[src/rtl/secret_key_vault.sv]
// secret_key_vault: holds NUM_KEYS secret keys and releases one per granted
// request as a one-clock pulse; LOCK_THRESH consecutive denials lock it for
// LOCK_CYCLES clocks. Optional slot writes under `define KEYVAULT_WR_EN.
// Ports: clk, rst_n (sync, active low); req_valid/req_ready/req_idx request;
// access_granted from access control; key_valid/key_out release pulse;
// deny pulse; locked level; fail_cnt consecutive denials;
// [KEYVAULT_WR_EN] wr_en/wr_idx/wr_data slot write.
module secret_key_vault #(
    parameter int               KEY_W       = 32,
    parameter int               NUM_KEYS    = 4,
    parameter logic [KEY_W-1:0] KEY_BASE    = 32'h12345678,
    parameter int               LOCK_THRESH = 3,
    parameter int               LOCK_CYCLES = 16,
    localparam int              IDX_W       = $clog2(NUM_KEYS),
    localparam int              FC_W        = $clog2(LOCK_THRESH + 1)
) (
    input  logic             clk,
    input  logic             rst_n,
    input  logic             req_valid,
    output logic             req_ready,
    input  logic [IDX_W-1:0] req_idx,
    input  logic             access_granted,
`ifdef KEYVAULT_WR_EN
    input  logic             wr_en,
    input  logic [IDX_W-1:0] wr_idx,
    input  logic [KEY_W-1:0] wr_data,
`endif
    output logic             key_valid,
    output logic [KEY_W-1:0] key_out,
    output logic             deny,
    output logic             locked,
    output logic [FC_W-1:0]  fail_cnt
);

    typedef enum logic [1:0] {IDLE, OUT, LOCK} state_t;

    localparam int               TM_W    = $clog2(LOCK_CYCLES + 1);
    localparam logic [IDX_W:0]   NUM_K   = NUM_KEYS[IDX_W:0];
    localparam logic [FC_W-1:0]  THRESH  = FC_W'(LOCK_THRESH);
    localparam logic [TM_W-1:0]  TM_LOAD = TM_W'(LOCK_CYCLES - 1);

    // Power-on key of slot i: base XOR (i replicated into every byte).
    function automatic logic [KEY_W-1:0] init_slot(input logic [IDX_W-1:0] i);
        logic [KEY_W-1:0] rep;
        rep = KEY_W'({(KEY_W/8){8'h01}});
        return KEY_BASE ^ (KEY_W'(i) * rep);
    endfunction

    state_t           state_q;
    logic             ready_q;
    logic             key_valid_q;
    logic [KEY_W-1:0] key_q;
    logic             deny_q;
    logic             locked_q;
    logic [FC_W-1:0]  fail_q;
    logic [TM_W-1:0]  timer_q;

    logic             hs_d;
    logic             in_rng_d;
    logic [FC_W-1:0]  fail_inc_d;
    logic [KEY_W-1:0] rd_key_d;

    assign hs_d       = req_valid & ready_q;
    assign in_rng_d   = ({1'b0, req_idx} < NUM_K);
    assign fail_inc_d = (fail_q == THRESH) ? fail_q : fail_q + FC_W'(1);

`ifdef KEYVAULT_WR_EN
    logic [KEY_W-1:0] slot_q [NUM_KEYS];
    logic             wr_ok_d;

    assign wr_ok_d = wr_en & access_granted & (state_q == IDLE)
                   & ({1'b0, wr_idx} < NUM_K);

    // A read in the same cycle samples slot_q before this write lands,
    // so it returns the old key.
    assign rd_key_d = slot_q[req_idx];

    always_ff @(posedge clk) begin
        if (!rst_n) begin
            for (int i = 0; i < NUM_KEYS; i++) begin
                slot_q[i] <= init_slot(IDX_W'(i));
            end
        end else if (wr_ok_d) begin
            slot_q[wr_idx] <= wr_data;
        end
    end
`else
    assign rd_key_d = init_slot(req_idx);
`endif

    always_ff @(posedge clk) begin
        if (!rst_n) begin
            state_q     <= IDLE;
            ready_q     <= 1'b1;
            key_valid_q <= 1'b0;
            key_q       <= '0;
            deny_q      <= 1'b0;
            locked_q    <= 1'b0;
            fail_q      <= '0;
            timer_q     <= '0;
        end else begin
            key_valid_q <= 1'b0;
            key_q       <= '0;
            deny_q      <= 1'b0;
            unique case (state_q)
                IDLE: begin
                    if (hs_d) begin
                        if (access_granted && in_rng_d) begin
                            state_q     <= OUT;
                            ready_q     <= 1'b0;
                            key_valid_q <= 1'b1;
                            key_q       <= rd_key_d;
                            fail_q      <= '0;
                        end else begin
                            deny_q <= 1'b1;
                            fail_q <= fail_inc_d;
                            if (fail_inc_d == THRESH) begin
                                state_q  <= LOCK;
                                ready_q  <= 1'b0;
                                locked_q <= 1'b1;
                                timer_q  <= TM_LOAD;
                            end
                        end
                    end
                end
                OUT: begin
                    state_q <= IDLE;
                    ready_q <= 1'b1;
                end
                LOCK: begin
                    if (timer_q == '0) begin
                        state_q  <= IDLE;
                        ready_q  <= 1'b1;
                        locked_q <= 1'b0;
                        fail_q   <= '0;
                    end else begin
                        timer_q <= timer_q - TM_W'(1);
                    end
                end
                default: begin
                    state_q  <= IDLE;
                    ready_q  <= 1'b1;
                    locked_q <= 1'b0;
                end
            endcase
        end
    end

    assign req_ready = ready_q;
    assign key_valid = key_valid_q;
    assign key_out   = key_q;
    assign deny      = deny_q;
    assign locked    = locked_q;
    assign fail_cnt  = fail_q;

endmodule

[config.mk]
export PLATFORM = ihp-sg13g2
export DESIGN_NAME = secret_key_vault
export DESIGN_NICKNAME = d
export VERILOG_FILES = /design/src/rtl/secret_key_vault.sv
export SDC_FILE = /design/constraint.sdc
export NUM_CORES = 1
export LEC_CHECK = 0
export BUFFER_PORTS_ARGS = -buffer_cell sg13g2_buf_2
export CORE_MARGIN = 24
export CORE_UTILIZATION = 40
export CTS_BUF_LIST = sg13g2_buf_4
export DETAILED_ROUTE_END_ITERATION = 8
export GPL_TIMING_DRIVEN = 0
export PLACE_DENSITY = 0.7
export SYNTH_ARGS = -nofsm -noshare
export SYNTH_HDL_FRONTEND = slang
export SYNTH_SLANG_ARGS = --single-unit
[constraint.sdc]
create_clock -name clk -period 1.2 [get_ports clk]
set_clock_uncertainty 0.2 [all_clocks]
set_input_delay 0.06 -clock clk [delete_from_list [all_inputs] [get_ports clk]]
set_output_delay 0.06 -clock clk [all_outputs]
set_load 0.005 [all_outputs]
### Word-level counts from Yosys, hierarchy flattened

Cells that the tools add are included.

| word-level totals | value |
|---|---|
| register bits after elaboration | 45 |
| bits in latches | 0 |
| memory bits (writable) | 0 |
| memory bits (read-only) | 0 |
| output and inout bits | 38 |
| logic and storage cells | 60 |
| memories | 0 |

| operators by class | value |
|---|---|
| add/sub/neg operators | 2 |
| $mul | 1 |
| divide/modulo/power cells | 0 |
| order comparisons | 0 |
| equal/unequal tests | 10 |
| shift operators | 0 |
| multiplexer cells | 26 |
| bitwise logic cells | 3 |
| reduce and logical (&&, ||, !) cells | 9 |

Operators with widths:

| cell | count |
|---|---|
| $mul 2x25->27 const B | 1 |
| $mux 5 | 4 |
| $mux 2 | 7 |
| $not 12->13 | 1 |
| $mux 1 | 10 |
| $ne 2x2->1 const B | 5 |
| $pmux 5 s2 | 1 |
| $reduce_and 5->1 | 2 |
| $reduce_and 3->1 | 3 |
| $pmux 2 s2 | 2 |
| $eq 2x2->1 const B | 3 |
| $logic_not 5->1 | 1 |
| $sub 5x1->5 const B | 1 |
| $reduce_and 4->1 | 1 |
| $ne 3x3->1 const B | 1 |
| $pmux 1 s3 | 1 |
| $add 2x1->2 const B | 1 |
| $eq 2x1->1 const B | 1 |
| $logic_not 2->1 | 1 |
| $pmux 1 s2 | 1 |
| $reduce_bool 2->1 | 1 |
| $and 1x1->1 | 1 |
| $not 1->1 | 1 |

### Depth between registers and ports, before layout

Gate-level depths: netlist of the first run.

| logic depth | value |
|---|---|
| word-level depth | 7 |
| mapped depth | 4 |
| depth with buffers taken out | 4 |

### Least setup slack after synthesis of the first run

No wires, ideal clock.

| timing | value |
|---|---|
| path kind | register to register |
| start point | register state_q[1] |
| end point | register timer_q[1] |
| data arrival time | 0.767 ns |
| data required time | 0.861 ns |
| path slack | 0.093 ns |
| cell stages (with the launch flop) | 5 |
| path buffers | 0 |
| clock period less this slack | 1.107 ns |
| cells stage by stage | dfrbpq_1 > nand3b_1 > nor2_2 > nand3b_1 > a221oi_1 |

| between the ends | value |
|---|---|
| longest elaborated chain between the ends | 3 |

RTL lines:

| what | line | text |
|---|---|---|
| from (decl) | 49 | `state_t state_q;` |
| from (signal assigned) | 93 | `state_q <= IDLE;` |
| from (signal assigned) | 109 | `state_q <= OUT;` |
| from (signal assigned) | 118 | `state_q <= LOCK;` |
| $eq 2x2->1 or $logic_not 2->1 (tied branches) | 105 | `unique case (state_q)` |
| $ne 2x2->1 (no line) or $reduce_bool 2->1 (tied branches) | -- |  |
| $reduce_and 5->1 (no line) | -- |  |
| to (signal assigned) | 137 | `timer_q <= timer_q - TM_W'(1);` |
| to (decl) | 56 | `logic [TM_W-1:0] timer_q;` |

Parallel ways exist; a longest one is shown, timed or not.
A chain may end at the register's enable or synchronous reset.

### Worst setup path after layout of the first run

| timing | value |
|---|---|
| start point | register state_q[1] |
| end point | register key_q[9] (netlist: key_out[9]) |

| between the ends | value |
|---|---|
| longest elaborated chain between the ends | 2 |

RTL lines:

| what | line | text |
|---|---|---|
| $logic_not 2->1 | 105 |  |
| $reduce_and 4->1 (no line) | -- |  |
| to (signal assigned) | 112 | `key_q <= rd_key_d;` |
| to (decl) | 52 | `logic [KEY_W-1:0] key_q;` |

No other way between the ends.

==> flow_metrics.py, run 1 <==
metrics = {
    "clocking": {
        "cts_sinks": 17,
        "clock_latency_ns": 0.18,
        "cts_tree": "built",
        "clkTransAtPathRegs_ns": 0.04,
        "htreeDepth": 2,
        "cts-root-buf": "buf_4",
        "cts_buffer_depth": 2,
        "numCtsBuffers": 5,
    },
    "detailed_routing": {
        "dr.pass1.iters": 4,
        "post_drt_wl_per_cell_um": 19.4,
        "first_iter_violations": 88,
        "drt-total-wl_um": 3610,
        "num_vias": 830,
        "drc": 0,
        "via_per_inst": 4.46,
        "drtAntennaViolNets": 0,
    },
    "setup_path": {
        "worstReg2RegStart": "state_q[1]",
        "endpoint_kind": "flip-flop",
        "crit_path_start_kind": "flip-flop",
        "cp_data_required_time_ns": 1.07,
        "startpoint": "state_q[1]",
        "crit_top_cell": "buf_1",
        "cp.arrival_ns": 1.01,
        "critical-path-max-stage-delay_ns": 0.19,
        "cp_cell_sequence": "nand3b_1 > buf_1 > nor2_2 > buf_1 > and3_1 > nor2b_1",
        "critical_path_class": "reg2reg",
        "crit_path_max_fanout": 4,
        "path_buf_inv": 2,
        "cpLargestDelayFamily": "simple AND/OR/NAND/NOR gates",
        "cpMaxStageDelayCell": "dfrbpq_2",
    },
    "global_route": {
        "grt_pass1_wl_um": 5410,
        "grt_pass1_vias": 825,
        "grt_overflow_total": 0,
        "antenna_found_initial": 0,
        "grt_max_degree": 9,
        "grt.total_usage_pct": 4.18,
    },
    "timing": {
        "fin_setup_tns_ns": 0,
        "hold_viol": 0,
        "max_slew.worst_pin.slew_ns": 0.215,
        "drv_slew": 0,
        "drv_fanout": 0,
        "fmax_ghz": 0.875,
        "hold_ws_ns": 0.0571,
        "max_slew_margin_pct": 91.4,
        "period_share_pct": 95.2,
        "setup_violations": 0,
        "period_minus_slack_ns": 1.14,
    },
    "place": {
        "dp_hpwl_um": 2890,
        "gp_congestion": 0.573,
        "postPlaceCellArea_um2": 2100,
        "io_buffers": 30,
    },
    "die": {
        "die-area_um2": 12400,
        "die_h_um": 112,
        "rows": 16,
        "ios": 44,
        "core_area_um2": 3830,
        "num_tap_cells": 0,
        "start_util_pct": 42.1,
        "die_w_um": 112,
    },
    "synth": {
        "syn_inst": 105,
        "synth_area_um2": 1610,
        "yosys_warnings": 1,
        "synth.avg_cell_area_um2": 15.4,
        "synth-seq-cells": 17,
        "ys_seq_area_share_pct": 51.6,
        "synth.distinct_cells": 22,
    },
    "layout": {
        "drive_above_1_share_pct": 25.3,
        "area_growth_pct": 46.6,
        "final_cell_area_um2": 2360,
        "diodes": 0,
        "nNetsFinal": 191,
        "fillers": 217,
    },
    "power_and_ir_drop": {
        "cellPowerDensity_nw_per_um2": 508,
        "vdd_drop_max_uv": 4720,
        "p_leak_nw": 103,
        "power_mw": 1.20,
    },
    "flow_run": {
        "drv_cap": 0,
    },
    "min_path": {
        "hp-start": "req_valid",
        "min_path_type": "in2reg",
    },
    "status": {
        "outcome": "finished clean",
    },
}
## cells in the mapped netlist
library cell | instances | area (um^2)
tiehi | 1 | 7.26
a21oi_1 | 6 | 54.4
tielo | 1 | 7.26
or2_2 | 1 | 10.9
and2_1 | 2 | 18.1
dfrbpq_1 | 17 | 833
nand3b_1 | 3 | 38.1
and3_1 | 3 | 38.1
nor2b_1 | 2 | 18.1
nand2_1 | 4 | 29.0
nand4_1 | 2 | 21.8
nor2_1 | 8 | 58.1
inv_1 | 2 | 10.9
a221oi_1 | 3 | 43.5
nor3_1 | 3 | 27.2
nor4_2 | 1 | 21.8
buf_1 | 29 | 210
nand3_1 | 3 | 27.2
o21ai_1 | 10 | 90.7
nand2b_1 | 2 | 18.1
mux2_1 | 1 | 18.1
nor2_2 | 1 | 10.9
## per-stage QoR
| step | setup WS (ns) | utilization [%] | std cells |
|---|---|---|---|
| floorplan | 0.0935 | - | 133 |
| global placement | -0.0562 | 54.5 | 163 |
| detailed placement | -0.0667 | 54.9 | 165 |
| CTS | 0.00645 | 60.6 | 182 |
| global route | -0.0101 | 61.7 | 186 |
| finish | 0.0578 | 61.7 | 186 |
## final timing paths
kind	to	slack [ns]	cells after the start
worst max-delay path	key_out[9]	0.06	6
worst min register to register	timer_q[4]	0.10	2
worst max register to register	key_out[9]	0.06	6
worst min-delay path	deny	0.06	5
## cell type report
cell class              count  area, um^2  share of cell area, %
plain buffers              29         210                   8.90
clock buffers               5        72.6                   3.07
clock inverters             3        16.3                  0.691
inverters                   2        10.9                  0.460
multi-input cells          55         561                   23.7
flip-flops and latches     17         838                   35.5
tie cells                  30         218                   9.21
repair buffers             45         437                   18.5
## per-layer routing
| layer | global-route usage [%] | vias to the layer above | routed length (um) |
|---|---|---|---|
| Metal2 | 10.3 | 344 | 1900 |
| Metal5 | 0 | - | 0 |
| Metal4 | 0 | 0 | 58 |
| Metal3 | 6.84 | 11 | 1650 |
| Metal1 | - | 475 | - |
## cells by family (layout without fill, tap and decap cells)
group                  Yosys count  after routing  synth area share, %
muxes                            1              1                 1.12
AOI/OAI and AO/OA               19             19                 11.7
buffers and inverters           31             84                 13.7
DFF                             17             17                 51.6
and+or+nand+nor                 35             35                 20.9
other                            2             30                0.900
## what timing repair did
| action | CTS | global route |
|---|---|---|
| gates cloned | 0 | 0 |
| hold buffers | 5 | 0 |
| gates resized for setup | 2 | 5 |
| hold endpoints to repair | 15 | 0 |
| setup buffers | 4 | 4 |
| endpoints found under the setup margin | 8 | 11 |
| pin swaps | 1 | 3 |
## state kept, by name, indices dropped and copies added (netlist names)
signal,count
locked,1
key_out,4
fail_cnt,2
deny,1
timer_q,5
key_valid,1
req_ready,1
state_q,2
## layout by cell type, fill, tap and decap left out
cell | netlist | final
nor2_1 | 8 | 8
buf_4 | 0 | 6
a21oi_1 | 6 | 6
nand3b_1 | 3 | 3
nor2_2 | 1 | 1
inv_1 | 2 | 5
dlygate4sd3_1 | 0 | 5
buf_2 | 0 | 32
nand2_1 | 4 | 3
nor3_2 | 0 | 1
nor4_2 | 1 | 1
nor3_1 | 3 | 2
tielo | 1 | 13
or2_2 | 1 | 1
dfrbpq_1 | 17 | 14
buf_1 | 29 | 36
mux2_1 | 1 | 1
nand2b_1 | 2 | 1
nand3_1 | 3 | 3
nand2_2 | 0 | 1
nand2b_2 | 0 | 1
a221oi_1 | 3 | 3
nor2b_1 | 2 | 2
dfrbpq_2 | 0 | 3
and2_1 | 2 | 2
nand4_1 | 2 | 2
o21ai_1 | 10 | 10
tiehi | 1 | 17
and3_1 | 3 | 3
## power by group
part	switching (mW)	total (mW)	internal (mW)
clock	0.131	0.292	0.160
sequential	0.00831	0.792	0.783
combinational	0.0551	0.117	0.0622
## worst reg2reg max path, delay by kind of cell (launching register included)
family,cells,stage delay (ns)
buf+inv,2,0.19
flops,1,0.19
simple gates,4,0.44
(Power assumes the default switching activity.)
==> inputs of run 2 (changes only) <==
--- a/config.mk
+++ b/config.mk
@@ -6,12 +6,14 @@
 export NUM_CORES = 1
 export LEC_CHECK = 0
 export BUFFER_PORTS_ARGS = -buffer_cell sg13g2_buf_2
+export CELL_PAD_IN_SITES_DETAIL_PLACEMENT = 1
+export CELL_PAD_IN_SITES_GLOBAL_PLACEMENT = 1
 export CORE_MARGIN = 24
-export CORE_UTILIZATION = 40
+export CORE_UTILIZATION = 33
 export CTS_BUF_LIST = sg13g2_buf_4
 export DETAILED_ROUTE_END_ITERATION = 8
 export GPL_TIMING_DRIVEN = 0
-export PLACE_DENSITY = 0.7
+export PLACE_DENSITY = 0.76
 export SYNTH_ARGS = -nofsm -noshare
 export SYNTH_HDL_FRONTEND = slang
 export SYNTH_SLANG_ARGS = --single-unit
==> run 2 against run 1 <==
  * Flip-flop and latch count stayed put
  * Sequential power hardly changed
  * Non-clock buffer count increased by 3
  * Combinational power grew 4%
  * Cell count up 1.6%
==> flow_metrics.py, run 2 (synthesis results as in run 1) <==
metrics = {
    "status": {
        "outcome": "finished clean",
    },
    "detailed_routing": {
        "via_per_inst": 4.65,
        "wl_metal3_um": 1930,
        "drc": 0,
        "dr.pass1.iters": 4,
        "wl_metal4_um": 79,
        "metal2_length_um": 2180,
        "post_drt_wl_per_cell_um": 22.1,
        "drt-total-wl_um": 4190,
        "first_iter_violations": 28,
        "drtAntennaViolNets": 0,
        "num_vias": 878,
    },
    "die": {
        "die-area_um2": 13900,
        "die_w_um": 118,
        "num_tap_cells": 0,
        "die_h_um": 118,
        "rows": 17,
        "ios": 44,
        "core_area_um2": 4470,
        "start_util_pct": 36.1,
    },
    "global_route": {
        "grt_overflow_total": 0,
        "grt.total_usage_pct": 4.26,
        "grt_util_metal4_pct": 0,
        "grt_pass1_wl_um": 6250,
        "grtUsagemetal2_pct": 10.5,
        "grt_max_degree": 9,
        "antenna_found_initial": 0,
        "grt_pass1_vias": 917,
        "grtUsagemetal3_pct": 6.96,
        "busiest_layer": "Metal2",
    },
    "timing": {
        "fin_ws_ns": 0.00734,
        "period_share_pct": 99.4,
        "setup_violations": 0,
        "fin_setup_tns_ns": 0,
        "max_slew_margin_pct": 92.3,
        "fmax_ghz": 0.838,
        "drv_slew": 0,
        "drv_fanout": 0,
        "grt_setup_unrepaired": "true",
        "hold_viol": 0,
        "period_minus_slack_ns": 1.19,
        "max_slew.worst_pin.slew_ns": 0.192,
    },
    "clocking": {
        "clkTransAtPathRegs_ns": 0.04,
        "cts_buffer_depth": 2,
        "cts-root-buf": "buf_4",
        "cts_tree": "built",
        "numCtsBuffers": 5,
        "htreeDepth": 2,
        "clock_latency_ns": 0.18,
        "cts_sinks": 17,
    },
    "place": {
        "place_ws_ns": -0.101,
        "dp_hpwl_um": 3220,
        "dp_cells": 165,
        "gp_congestion": 0.556,
        "io_buffers": 30,
    },
    "layout": {
        "instances_no_fill": 189,
        "largest_reg_flops": 5,
        "diodes": 0,
        "final_cell_mix": "buf_1, buf_2, tiehi",
        "fillers": 337,
        "final_util_pct": 53.7,
        "final_common_cell": "buf_1",
        "drive_above_1_share_pct": 27.5,
        "nNetsFinal": 194,
        "largest_register": "timer_q",
        "area_growth_pct": 48.8,
    },
    "power_and_ir_drop": {
        "p_seq_share_pct": 65.7,
        "vdd_drop_max_uv": 2820,
        "clkPwrFrac_pct": 24.2,
        "p_leak_nw": 121,
        "cellPowerDensity_nw_per_um2": 502,
        "p_int_mw": 1.01,
        "combPwrFrac_pct": 10.1,
        "power_switching_mw": 0.199,
        "netSwitchingFraction_pct": 16.5,
    },
    "setup_path": {
        "critical-path-max-stage-delay_ns": 0.19,
        "critical_path_class": "reg2reg",
        "cp_cell_sequence": "nand3b_1 > buf_1 > nor2_2 > buf_2 > and3_2 > nor2b_1",
        "cp.arrival_ns": 1.06,
        "worstReg2RegStart": "state_q[1]",
        "cp_data_required_time_ns": 1.07,
        "endpoint_kind": "flip-flop",
        "crit_path_max_fanout": 4,
        "cpMaxStageDelayCell": "dfrbpq_2",
        "startpoint": "state_q[1]",
        "crit_path_start_kind": "flip-flop",
    },
    "min_path": {
        "min_path_type": "in2reg",
        "hp-start": "req_valid",
    },
    "flow_run": {
        "drv_cap": 0,
    },
}
## run 2: what timing repair did
action	in CTS	in global routing
gates resized for setup	5	7
pin swaps	3	7
setup buffers	7	4
endpoints found under the hold margin	14	1
hold buffers	4	1
setup endpoints to repair	9	11
## run 2: per-layer routing
metal	vias up	part of all wire, %
Metal5	-	0
Metal4	0	1.9
Metal3	16	46
Metal2	379	52
Metal1	483	-
## run 2: final timing paths
check             cells past startpoint  slack, ns     endpoint
setup / recovery                      6      0.007   key_out[9]
hold / removal                        5       0.11  fail_cnt[1]
setup reg to reg                      6      0.007   key_out[9]
hold reg to reg                       2       0.12   timer_q[4]
## run 2: area by class of cell
cell class	count	area (um^2)	area share, %
multi-input combinational	55	579	24.1
tie	30	218	9.07
timing repair buffer	48	457	19.0
clock inverter	3	16.3	0.680
sequential	17	836	34.8
inverter	2	10.9	0.454
buffer	29	210	8.77
clock buffer	5	72.6	3.02
## run 2: power groups by stage
stage          Sequential, mW  Combinational (mW)  Clock [mW]
2_1_floorplan           0.799              0.0540           0
3_3_place_gp            0.800              0.0915           0
3_5_place_dp            0.799              0.0964           0
4_1_cts                 0.791               0.110       0.306
5_1_grt                 0.792               0.138       0.333
6_report                0.792               0.122       0.292
## run 2: metrics by stage
stage                     power (mW)  hold WS, ns  instance area [um^2]
final                           1.21        0.111                  2400
after global placement         0.891      -0.0218                  2090
after global routing            1.26        0.143                  2400
after floorplan                0.853      -0.0872                  1820
after CTS                       1.21      -0.0178                  2330
after detailed placement       0.896      -0.0183                  2100
## run 2: worst max-delay path: cells and delay by family, from the launching register on
kind	cells	cell delay, ns
flops	1	0.19
buf+inv	2	0.22
simple gates	4	0.47
